## src/rtl/instr_sequencer.sv

```systemverilog
// Instruction fetch/execute sequencer: fetches into the IR, steps through one or two
// execute cycles and owns the status flags. Optional retired counter: INSTR_COUNT_EN.
module instr_sequencer #(
    parameter int                 INSTR_W  = 32,
    parameter logic [INSTR_W-1:0] IR_RESET = '0,
    parameter int                 CNT_W    = 32
) (
    input  logic               clock,
    input  logic               reset_n,
    output logic               mem_req,
    input  logic               mem_ack,
    input  logic [INSTR_W-1:0] mem_rdata,
    input  logic               stall,
    input  logic               cw_state,
    input  logic               status_load,
    input  logic [3:0]         alu_status,
    output logic [INSTR_W-1:0] instr,
    output logic               state,
    output logic               exec_valid,
    output logic               pc_advance,
    output logic [3:0]         status
`ifdef INSTR_COUNT_EN
    ,
    output logic [CNT_W-1:0]   retired_cnt
`endif
);

    typedef enum logic [1:0] {
        IDLE  = 2'd0,
        FETCH = 2'd1,
        EXEC0 = 2'd2,
        EXEC1 = 2'd3
    } fsm_t;

    fsm_t               fsm_reg;
    fsm_t               fsm_next;
    logic [INSTR_W-1:0] ir_reg;
    logic [3:0]         status_reg;

    always_ff @(posedge clock or negedge reset_n) begin
        if (!reset_n) begin
            fsm_reg <= IDLE;
        end else begin
            fsm_reg <= fsm_next;
        end
    end

    always_comb begin
        fsm_next = fsm_reg;
        case (fsm_reg)
            IDLE:  fsm_next = FETCH;
            FETCH: if (mem_ack) fsm_next = EXEC0;
            EXEC0: if (!stall) fsm_next = cw_state ? EXEC1 : FETCH;
            EXEC1: if (!stall) fsm_next = FETCH;
            default: fsm_next = IDLE;
        endcase
    end

    assign mem_req    = (fsm_reg == FETCH);
    assign exec_valid = (fsm_reg == EXEC0) || (fsm_reg == EXEC1);
    assign state      = (fsm_reg == EXEC1);
    // In EXEC1 cw_state is a don't-care: a second cycle always completes the instruction.
    assign pc_advance = exec_valid & ~stall & (state | ~cw_state);

    always_ff @(posedge clock or negedge reset_n) begin
        if (!reset_n) begin
            ir_reg <= IR_RESET;
        end else if (mem_req && mem_ack) begin
            ir_reg <= mem_rdata;
        end
    end

    always_ff @(posedge clock or negedge reset_n) begin
        if (!reset_n) begin
            status_reg <= 4'b0000;
        end else if (exec_valid && status_load && !stall) begin
            status_reg <= alu_status;
        end
    end

    assign instr  = ir_reg;
    assign status = status_reg;

`ifdef INSTR_COUNT_EN
    logic [CNT_W-1:0] cnt_reg;

    always_ff @(posedge clock or negedge reset_n) begin
        if (!reset_n) begin
            cnt_reg <= '0;
        end else if (pc_advance) begin
            cnt_reg <= cnt_reg + 1'b1;
        end
    end

    assign retired_cnt = cnt_reg;
`endif

endmodule

```

## config.mk

```make
export PLATFORM = asap7
export DESIGN_NAME = instr_sequencer
export DESIGN_NICKNAME = d
export VERILOG_FILES = /design/src/rtl/instr_sequencer.sv
export SDC_FILE = /design/constraint.sdc
export NUM_CORES = 1
export LEC_CHECK = 0
export ABC_AREA = 1
export BUFFER_PORTS_ARGS = -buffer_cell BUFx2_ASAP7_75t_R
export CAP_MARGIN = 5
export CORE_UTILIZATION = 53
export CORNER = TC
export CTS_CLUSTER_DIAMETER = 40
export DETAILED_ROUTE_END_ITERATION = 10
export PLACE_DENSITY = 0.9
export SLEW_MARGIN = 15
export SYNTH_ARGS = -nofsm -noshare
export SYNTH_HDL_FRONTEND = slang
export SYNTH_SLANG_ARGS = --single-unit
```

## constraint.sdc

```tcl
# times in ps, capacitances in fF
create_clock -name clock -period 237 [get_ports clock]
set_input_delay 23.7 -clock clock [delete_from_list [all_inputs] [get_ports clock]]
set_output_delay 23.7 -clock clock [all_outputs]
set_load 1 [all_outputs]
```

; ---- After elaboration in Yosys (flattened, before gate mapping)
; Cells that the tools add are included.
[word_totals]
reg_bits = 38
wordCells = 26
output_inout_bits = 40
input_bits = 42
[op_classes]
bitwise = 5
n_eq_ne = 6
n_reduce_logical = 7
mux = 5
[ops]
columns = cell, count
row1 = 2-bit 2-to-1 mux, 4
row2 = 2-bit case mux with 4 select lines, 1
row3 = 2-bit == test (second input constant), 2
row4 = 2-bit inequality test (second input constant), 2
row5 = 1-bit logical AND, 3
row6 = 3-bit AND reduction, 1
row7 = 1-bit bitwise AND, 2
row8 = 2-bit by 1-bit == test with 1-bit output (second input constant), 1
row9 = 2-bit zero test, 1
row10 = 2-bit by 1-bit inequality test with 1-bit output (second input constant), 1
row11 = 1-bit NOT, 2
row12 = 1-bit zero test, 1
row13 = 1-bit logical OR, 1
row14 = 1-bit bitwise OR, 1

; ---- Depth between registers and ports, before layout
; Gate-level depths: netlist of the first run.
[depth]
depth_word = 4
mapped_depth = 6
depth_no_buf = 4

; ---- Worst setup path after synthesis of the first run
; No wires, ideal clock.
[synth_timing]
kind = register to register
start = reg fsm_reg[0]
end = reg ir_reg[0], in the netlist instr[0]
setup_slack_ps = 18.9
required_time_ps = 215.4
stages_incl_launch_ff = 6
t_arrival_ps = 196.4
period_less_slack_ps = 218.1
cell_sequence = DFFASRHQNx1 > INVx1 > NAND2x1 > BUFx4f > OAI21x1 > NAND2x2
[synth_via]
elab_chain_len = 2
[synth_rtl]
columns = element, line
row1 = from (decl), 35  ; fsm_t fsm_reg;
row2 = from (signal assigned), 44  ; fsm_reg <= fsm_next;
row3 = 2-bit by 1-bit == test with 1-bit output, 59  ; assign mem_req = (fsm_reg == FETCH);
row4 = 1-bit logical AND, 68  ; end else if (mem_req && mem_ack) begin
row5 = to (signal assigned), 69  ; ir_reg <= mem_rdata;
row6 = to (decl), 37  ; logic [INSTR_W-1:0] ir_reg;
; No other way between the ends.
; A chain may end at the register's enable or synchronous reset.

; ---- Worst setup path after layout of the first run
[layout_timing]
start = reg fsm_reg[1]
end = reg ir_reg[19], in the netlist instr[19]
; The elaborated chain is that of the path after synthesis.

==> impl_metrics.toml, run 1 <==
[run_status]
status = "complete, no violations"

[grt]
grt_pass1_wl_um = 1090
grt_pass1_vias = 2524
grt_max_degree = 39
groute.usage.overall_pct = 8.42
overflow = 0

[routing]
drc = 0
drt-total-wl_um = 635
wl_m2_um = 204
dr_wl_m4_um = 67
via_per_inst = 5.45
dr.pass1.iters = 3
drt_iter0_drc = 31
final_antenna_net_count = 0
wl_m3_um = 330
vias = 2383
routedWlPerCell_um = 1.45

[synthesis]
yosysUniqueCellTypes = 23
ys_seq_area_share_pct = 42.2
ys_seq_elements = 38
yosysWarnings = 1
syn_area_um2 = 34.2
synth.avg_cell_area_um2 = 0.160
synth_cells = 213

[pwr]
power-per-cell-area_nw_per_um2 = 24600
leakagePower_nw = 29.3
vdd_drop_max_mv = 6.70

[final_layout]
antennaDiodeCount = 0
nets = 420
area_delta_synth_final_pct = 36.5
multi_input_area_um2 = 15.8
regArea_um2 = 14.4
drive_gt1_share_pct = 47.0
fill_cells = 312
finalInstanceArea_um2 = 46.6
largest_reg_flops = 32

[timing]
slew_headroom_pct = 47.5
rsz0062_at_grt = "no"
tightest_slew_ps = 168
slew_viol_final = 0
tns_ps = 0
hold_viol = 0
clock.fmax_mhz = 4440
min_period_ps = 225
skew_ps = 4.86
period_share_pct = 95.0
setup_viol = 0

[floorplanning]
core_area_um2 = 62.6
ios = 82
rows = 29
die_x_um = 10.0
die-area_um2 = 101
die_y_um = 10.0
initial_core_util_pct = 54.6

[cts]
path_clk_slew_ps = 33
cts.path.max_buffers = 2
cts_sinks = 38
numCtsBuffers = 5
clockRootBuffer = "BUFx2"
insertion_delay_ps = 53
h-tree-depth = 2
cts_tree = "built"

[worst_setup_path]
worst_path_max_delay_cell = "DFFASRHQNx1"
r2r_slack_ps = 12
cpMostUsedCell = "BUFx3"
startpoint_type = "flip-flop"
worst_setup_path_end_kind = "flip-flop"
path_class = "reg -> reg"
cp_max_fo = 11
cp_num_cells = 7
slowest_delay_ps = 68
reg2reg_depth = 7
path_cells = "BUFx6f -> INVx6 -> NOR2x2 -> BUFx3 -> BUFx3 -> NAND3x1 -> NAND2x2"
crit_arrival_ps = 261
crit_family = "buffers and inverters"
critPathRequiredTime_ps = 273
path_buf_inv = 4

[worst_hold_path]
hold_depth = 4
hold_path.class = "in -> reg"

[place]
dpl_cell_area_um2 = 42.2
place.gp.congestion = 0.520
io_buffer_count = 81
hpwl_um = 457

[job]
max_cap_violations = 0
-- placed cells by master, fill, tap and decap left out, drive strengths merged --
master	n
TIEHI	38
NAND3	36
OA21	1
AOI21	1
AOI22	1
AO21	4
BUF	144
DFFASRHQN	38
OAI21	32
NOR2	4
OR3	1
NAND2	38
INV	41
-- tightest hold or removal path, stage by stage --
cell and delay [ps]:
BUFx2 15, INVx1 9, OR3x1 19, NAND2x2 9
-- synthesized netlist by cell type (all sizes together) --
library cell | instances | area, µm²
AO21 | 4 | 0.350
NAND2 | 38 | 4.90
AOI22 | 1 | 0.146
DFFASRHQN | 38 | 14.4
NOR2 | 4 | 0.408
INV | 41 | 1.88
OAI21 | 32 | 3.73
NAND3 | 36 | 5.90
TIEHI | 1 | 0.0437
AOI21 | 1 | 0.117
OR3 | 1 | 0.0875
BUF | 15 | 2.10
OA21 | 1 | 0.102
-- path summary, 6_finish.rpt --
kind | end | from
max in group asynchronous | instr[17]$_DFFE_PN0P_ | reset_n
worst max-delay path | instr[19]$_DFFE_PN0P_ | fsm_reg[1]$_DFFE_PN0P_
worst max register to register | instr[19]$_DFFE_PN0P_ | fsm_reg[1]$_DFFE_PN0P_
worst min register to register | instr[15]$_DFFE_PN0P_ | instr[15]$_DFFE_PN0P_
worst min-delay path | fsm_reg[1]$_DFFE_PN0P_ | cw_state
min in group asynchronous | instr[3]$_DFFE_PN0P_ | reset_n
-- metrics by stage --
stage                     util (%)  instances  power [mW]  worst slack [ps]  hold WS, ps
final                         74.5        437        1.15              11.8         2.63
after global routing          74.5        437        1.20              5.15         2.16
after CTS                     74.9        437        1.17             0.709         2.11
after detailed placement      67.4        383       0.995              7.10         53.3
after global placement        67.4        383       0.986              9.41         53.0
after floorplan                  -        250       0.881              18.9         2.54
-- final cells by class --
class,count,share of cell area [%]
repair buffers,136,22.2
inverters,41,4.06
well taps,58,3.63
flip-flops and latches,38,30.9
multi-input cells,118,33.9
clock buffers,8,1.75
tie cells,38,3.56
-- power by group --
part	leakage, nW	switching, mW	internal, mW
Clock	0.955	0.0601	0.0572
Combinational	21.9	0.398	0.286
Sequential	6.49	0.0312	0.316
Total	29.3	0.489	0.659
-- routing by layer --
layer | part of all wire, % | up-vias | GRT usage [%]
M7 | 0 | - | 0
M6 | 0 | 0 | 0
M5 | 5.0 | 0 | 2.94
M4 | 11 | 44 | 4.29
M3 | 52 | 136 | 18.2
M2 | 32 | 1254 | 15.6
M1 | - | 949 | -
-- what timing repair did --
action / CTS / global route
endpoints found under the hold margin: 58 / 0
hold buffers: 38 / 0
setup buffers: 7 / 1
cloned: 1 / 0
setup endpoints to repair: 2 / 2
resized for setup: 4 / 1
pin swaps: 1 / 0
-- kinds of logic after synthesis --
logic type / after synthesis / synth area share (%)
buf+inv: 56 / 11.6
simple gates: 79 / 33.1
other cells: 1 / 0.128
compound gates: 39 / 13.0
flops: 38 / 42.2
(Power assumes the default switching activity.)
==> inputs of run 2 (changes only) <==
clock period = 235 ps   (was 237 ps; I/O delays follow)
==> run 2 against run 1 <==
First-iteration DRC count shrank 52%; maximum frequency shrank 1.5%; sequential share of layout area grew 0.17 points; largest cell class unchanged; highest routed layer unchanged.
==> impl_metrics.toml, run 2 (same netlist as run 1, synthesis figures left out) <==
[timing]
min_period_ps = 229
tightest_slew_ps = 170
hold_viol = 0
slew_viol_final = 0
setup_viol = 0
tns_ps = 0
skew_ps = 4.69
slew_headroom_pct = 47.0
period_share_pct = 97.3
holdWs_ps = 2.89
setup_ws_ps = 6.38
clock.fmax_mhz = 4370
rsz0062_at_grt = "no"

[grt]
grt_pass1_wl_um = 1160
groute.usage.overall_pct = 8.93
grt_pass1_vias = 2618
grt_max_degree = 39
overflow = 0

[final_layout]
nets = 417
largest_reg_flops = 32
area_delta_synth_final_pct = 35.7
finalInstanceArea_um2 = 46.4
final_cell_mix = "BUFx2 (124), INVx1 (39), DFFASRHQNx1 (38), TIEHIx1 (38), NAND3x1 (35)"
antennaDiodeCount = 0
final_common_cell = "BUFx2"
drive_gt1_share_pct = 46.3
fill_cells = 321

[run_status]
status = "complete, no violations"

[floorplanning]
ios = 82
initial_core_util_pct = 54.6
die_y_um = 10.0
die_x_um = 10.0
rows = 29
core_area_um2 = 62.6
die-area_um2 = 101

[cts]
path_clk_slew_ps = 35
cts_sinks = 38
h-tree-depth = 2
cts.path.max_buffers = 2
insertion_delay_ps = 53
cts_tree = "built"
clockRootBuffer = "BUFx2"
numCtsBuffers = 5

[pwr]
leakagePower_nw = 29.0
vdd_drop_max_mv = 6.46
power-per-cell-area_nw_per_um2 = 24800

[worst_setup_path]
cp_max_fo = 13
worst_path_max_delay_cell = "DFFASRHQNx1"
startpoint_type = "flip-flop"
crit_arrival_ps = 264
worst_setup_path_end_kind = "flip-flop"
r2r_slack_ps = 6
path_cells = "BUFx6f -> BUFx3 -> NAND2x1 -> BUFx3 -> OAI21x1 -> NAND2x2"
critPathRequiredTime_ps = 271
cpMostUsedCell = "BUFx3"
path_class = "reg -> reg"
slowest_delay_ps = 66

[place]
dpl_cell_area_um2 = 42.3
hpwl_um = 473
place.gp.congestion = 0.515
io_buffer_count = 81
pre_cts_ws_ps = 19.0

[worst_hold_path]
hold_path.class = "in -> reg"

[routing]
final_antenna_net_count = 0
drt_iter0_drc = 15
vias = 2451
via_per_inst = 5.65
routedWlPerCell_um = 1.57
drc = 0
drt-total-wl_um = 680
dr.pass1.iters = 3

[job]
max_cap_violations = 0
## run 2: cell types whose count changed in the layout (fill, tap and decap cells not counted), sizes merged
cell / change
BUF: -3
## run 2: metal layers
layer	wire, µm	vias up	share of wire, %	track usage (%)
M7	0	-	0	0
M4	73	44	11	3.92
M2	215	1313	32	16.5
M3	354	151	52	19.9
M1	-	943	-	-
M6	0	0	0	0
M5	36	0	5.3	3.11
## run 2: repair_timing
item	4_1_cts	5_1_grt
gates cloned	1	0
hold buffers	38	0
setup buffers	5	1
endpoints found under the hold margin	57	0
pin swaps	1	0
endpoints found under the setup margin	3	8
resized for setup	4	1
## run 2: worst paths after layout
kind | cells past startpoint | from | to
worst max-delay path | 6 | fsm_reg[1]$_DFFE_PN0P_ | instr[21]$_DFFE_PN0P_
worst min-delay path | 4 | stall | fsm_reg[0]$_DFFE_PN0P_
worst max register to register | 6 | fsm_reg[1]$_DFFE_PN0P_ | instr[21]$_DFFE_PN0P_
worst min register to register | 3 | instr[15]$_DFFE_PN0P_ | instr[15]$_DFFE_PN0P_
max in group asynchronous | 2 | reset_n | instr[25]$_DFFE_PN0P_
min in group asynchronous | 2 | reset_n | instr[3]$_DFFE_PN0P_
## run 2: worst max-delay path: cells and delay by family, from the launching register on
kind	cells	cell delay, ps
buffers and inverters	3	86
flip-flops	1	66
AND/OR/NAND/NOR	2	34
AO/OA/AOI/OAI	1	20
## run 2: where the power goes
part           internal (mW)  switching [mW]  leakage, nW  total, mW
clock                 0.0577          0.0611        0.955      0.119
combinational          0.279           0.402         21.6      0.681
sequential             0.319          0.0326         6.49      0.351
## run 2: metrics by stage
step / total power [mW] / utilization [%] / std cells
finish: 1.15 / 74.1 / 434
detailed placement: 1.01 / 67.6 / 384
global route: 1.20 / 74.1 / 434
floorplan: 0.889 / - / 250
global placement: 0.998 / 67.6 / 384
CTS: 1.18 / 74.7 / 435
## run 2: cell type report
| cell class | count | area, µm² | area share (%) |
|---|---|---|---|
| multi-input combinational | 118 | 15.8 | 34.1 |
| tap | 58 | 1.69 | 3.65 |
| sequential | 38 | 14.4 | 31.1 |
| tie | 38 | 1.66 | 3.58 |
| timing repair buffer | 133 | 10.1 | 21.8 |
| inverter | 41 | 1.88 | 4.06 |
| clock buffer | 8 | 0.816 | 1.76 |
==> inputs of run 3 (changes only) <==
BUFFER_PORTS_ARGS = unset   (was -buffer_cell BUFx2_ASAP7_75t_R)
CORE_UTILIZATION = 61   (was 53)
DONT_BUFFER_PORTS = 1   (was unset)
PLACE_DENSITY = 0.87   (was 0.9)
==> run 3 against run 2 <==
The flow now finishes with violations (setup timing); sequential share of layout area is 1.6 points higher; register-to-register slack worse by 7 ps; critical endpoint is now instr[3]$_DFFE_PN0P_; final area is 4.9% lower; critical path type unchanged; largest power group unchanged; global-route usage is 1.3 points higher; wire length is 3.2% higher.
==> impl_metrics.toml, run 3 (same netlist as run 1, synthesis figures left out) <==
[run_status]
status = "finished, violations left"
violations = "setup timing"

[cts]
numCtsBuffers = 5
cts_sinks = 38
cts.path.max_buffers = 2
h-tree-depth = 2
cts_tree = "built"
insertion_delay_ps = 53
path_clk_slew_ps = 35
clockRootBuffer = "BUFx2"
postCtsSetupBuffers = 0

[worst_hold_path]
min_from = "mem_rdata[30]"
hold_path.class = "in -> reg"
holdPathEnd = "instr[30]$_DFFE_PN0P_"
hold_depth = 4

[routing]
drc = 0
routedWlPerCell_um = 1.77
via_per_inst = 5.84
drt-total-wl_um = 702
vias = 2312
final_antenna_net_count = 0
dr.pass1.iters = 4
drt_iter0_drc = 13

[timing]
min_period_ps = 236
setup_ws_ps = -0.986
clock.fmax_mhz = 4240
slew_viol_final = 0
hold_viol = 0
period_share_pct = 100
tightest_slew_ps = 238
skew_ps = 4.32
setup_viol = 2
holdWs_ps = 5.19
rsz0062_at_grt = "yes"
slew_headroom_pct = 25.7

[floorplanning]
die_x_um = 9.49
die-area_um2 = 90.0
ios = 82
core_area_um2 = 54.3
die_y_um = 9.49
initial_core_util_pct = 62.9
rows = 27

[grt]
overflow = 0
grt_max_degree = 39
busiest_layer = "M3"
grt_pass1_wl_um = 1140
grt_pass1_vias = 2376
use_m3_pct = 22.8
grt_util_m4_pct = 4.46
grtUsagem2_pct = 18.9
groute.usage.overall_pct = 10.2

[place]
pre_cts_ws_ps = 32.3
hpwl_um = 411
io_buffer_count = 0
place.gp.congestion = 0.515
post-place-cells = 298

[final_layout]
fin_cells = 396
fill_cells = 250
nets = 383
final_cell_mix = "BUFx2 (95), INVx1 (39), DFFASRHQNx1 (38), TIEHIx1 (38), NAND3x1 (35)"
area_delta_synth_final_pct = 29.0
antennaDiodeCount = 0
drive_gt1_share_pct = 40.9
final_common_cell = "BUFx2"
final_core_util_pct = 81.2
largest_reg_flops = 32

[worst_setup_path]
startpoint_type = "flip-flop"
worst_setup_path_end_kind = "flip-flop"
crit_arrival_ps = 273
reg2reg_depth = 6
cp_max_fo = 21
r2r-end = "instr[3]$_DFFE_PN0P_"
reg2reg_from = "fsm_reg[0]$_DFFE_PN0P_"
critPathRequiredTime_ps = 272
r2r_slack_ps = -1
path_class = "reg -> reg"

[pwr]
finalPower_mw = 1.14
power-per-cell-area_nw_per_um2 = 25800
leakagePower_nw = 28.5
vdd_drop_max_mv = 8.65

[job]
max_cap_violations = 0
==> run 3: changes by cell type in the layout (fill, tap and decap cells not counted), sizes merged <==
cell,delta
BUF,-34
==> run 3: routing by layer <==
layer	share of wire, %	wire (µm)
M6	0	0
M5	5.8	41
M4	13	92
M3	52	367
M2	29	201
M7	0	0
==> run 3: worst max path at each step <==
stage	to	slack, ps	startpoint
floorplan	instr[0]$_DFFE_PN0P_	17	fsm_reg[0]$_DFFE_PN0P_
global placement	instr[25]$_DFFE_PN0P_	36	fsm_reg[1]$_DFFE_PN0P_
detailed placement	instr[3]$_DFFE_PN0P_	32	fsm_reg[1]$_DFFE_PN0P_
CTS	instr[10]$_DFFE_PN0P_	4	fsm_reg[1]$_DFFE_PN0P_
global route	instr[3]$_DFFE_PN0P_	-2	fsm_reg[1]$_DFFE_PN0P_
finish	instr[3]$_DFFE_PN0P_	-1	fsm_reg[0]$_DFFE_PN0P_
==> run 3: worst max-delay path, stage by stage, from the launching register on <==
cell and delay, ps:
DFFASRHQNx1 69, BUFx3 29, NOR2x2 17, BUFx10 31
NAND3x1 22, NAND2x2 17, BUFx2 20
==> run 3: report_power, final <==
part / internal [mW] / switching [mW] / leakage (nW) / total, mW
logic: 0.260 / 0.400 / 21.0 / 0.660
clock network: 0.0642 / 0.0614 / 1.06 / 0.126
registers: 0.319 / 0.0326 / 6.49 / 0.352
total: 0.643 / 0.494 / 28.5 / 1.14
==> run 3: stage by stage <==
stage / TNS, ps / instance area, µm²
floorplan: 0 / 35.8
global placement: 0 / 36.3
detailed placement: 0 / 36.3
CTS: 0 / 43.8
global route: -6.28 / 44.1
finish: -1.37 / 44.1
==> run 3: final cells by class <==
cell class	instances	area, µm²	area share (%)
tie cells	38	1.66	3.77
clock buffers	8	0.889	2.02
well taps	54	1.57	3.57
flip-flops and latches	38	14.4	32.7
multi-input cells	118	15.8	35.8
repair buffers	99	7.87	17.9
inverters	41	1.88	4.27
==> run 3: timing repair <==
item                                    CTS  global route
pin swaps                                 0             1
endpoints found under the setup margin    1            16
gates resized for setup                   1             5
hold buffers                             90             0
endpoints found under the hold margin    76             0
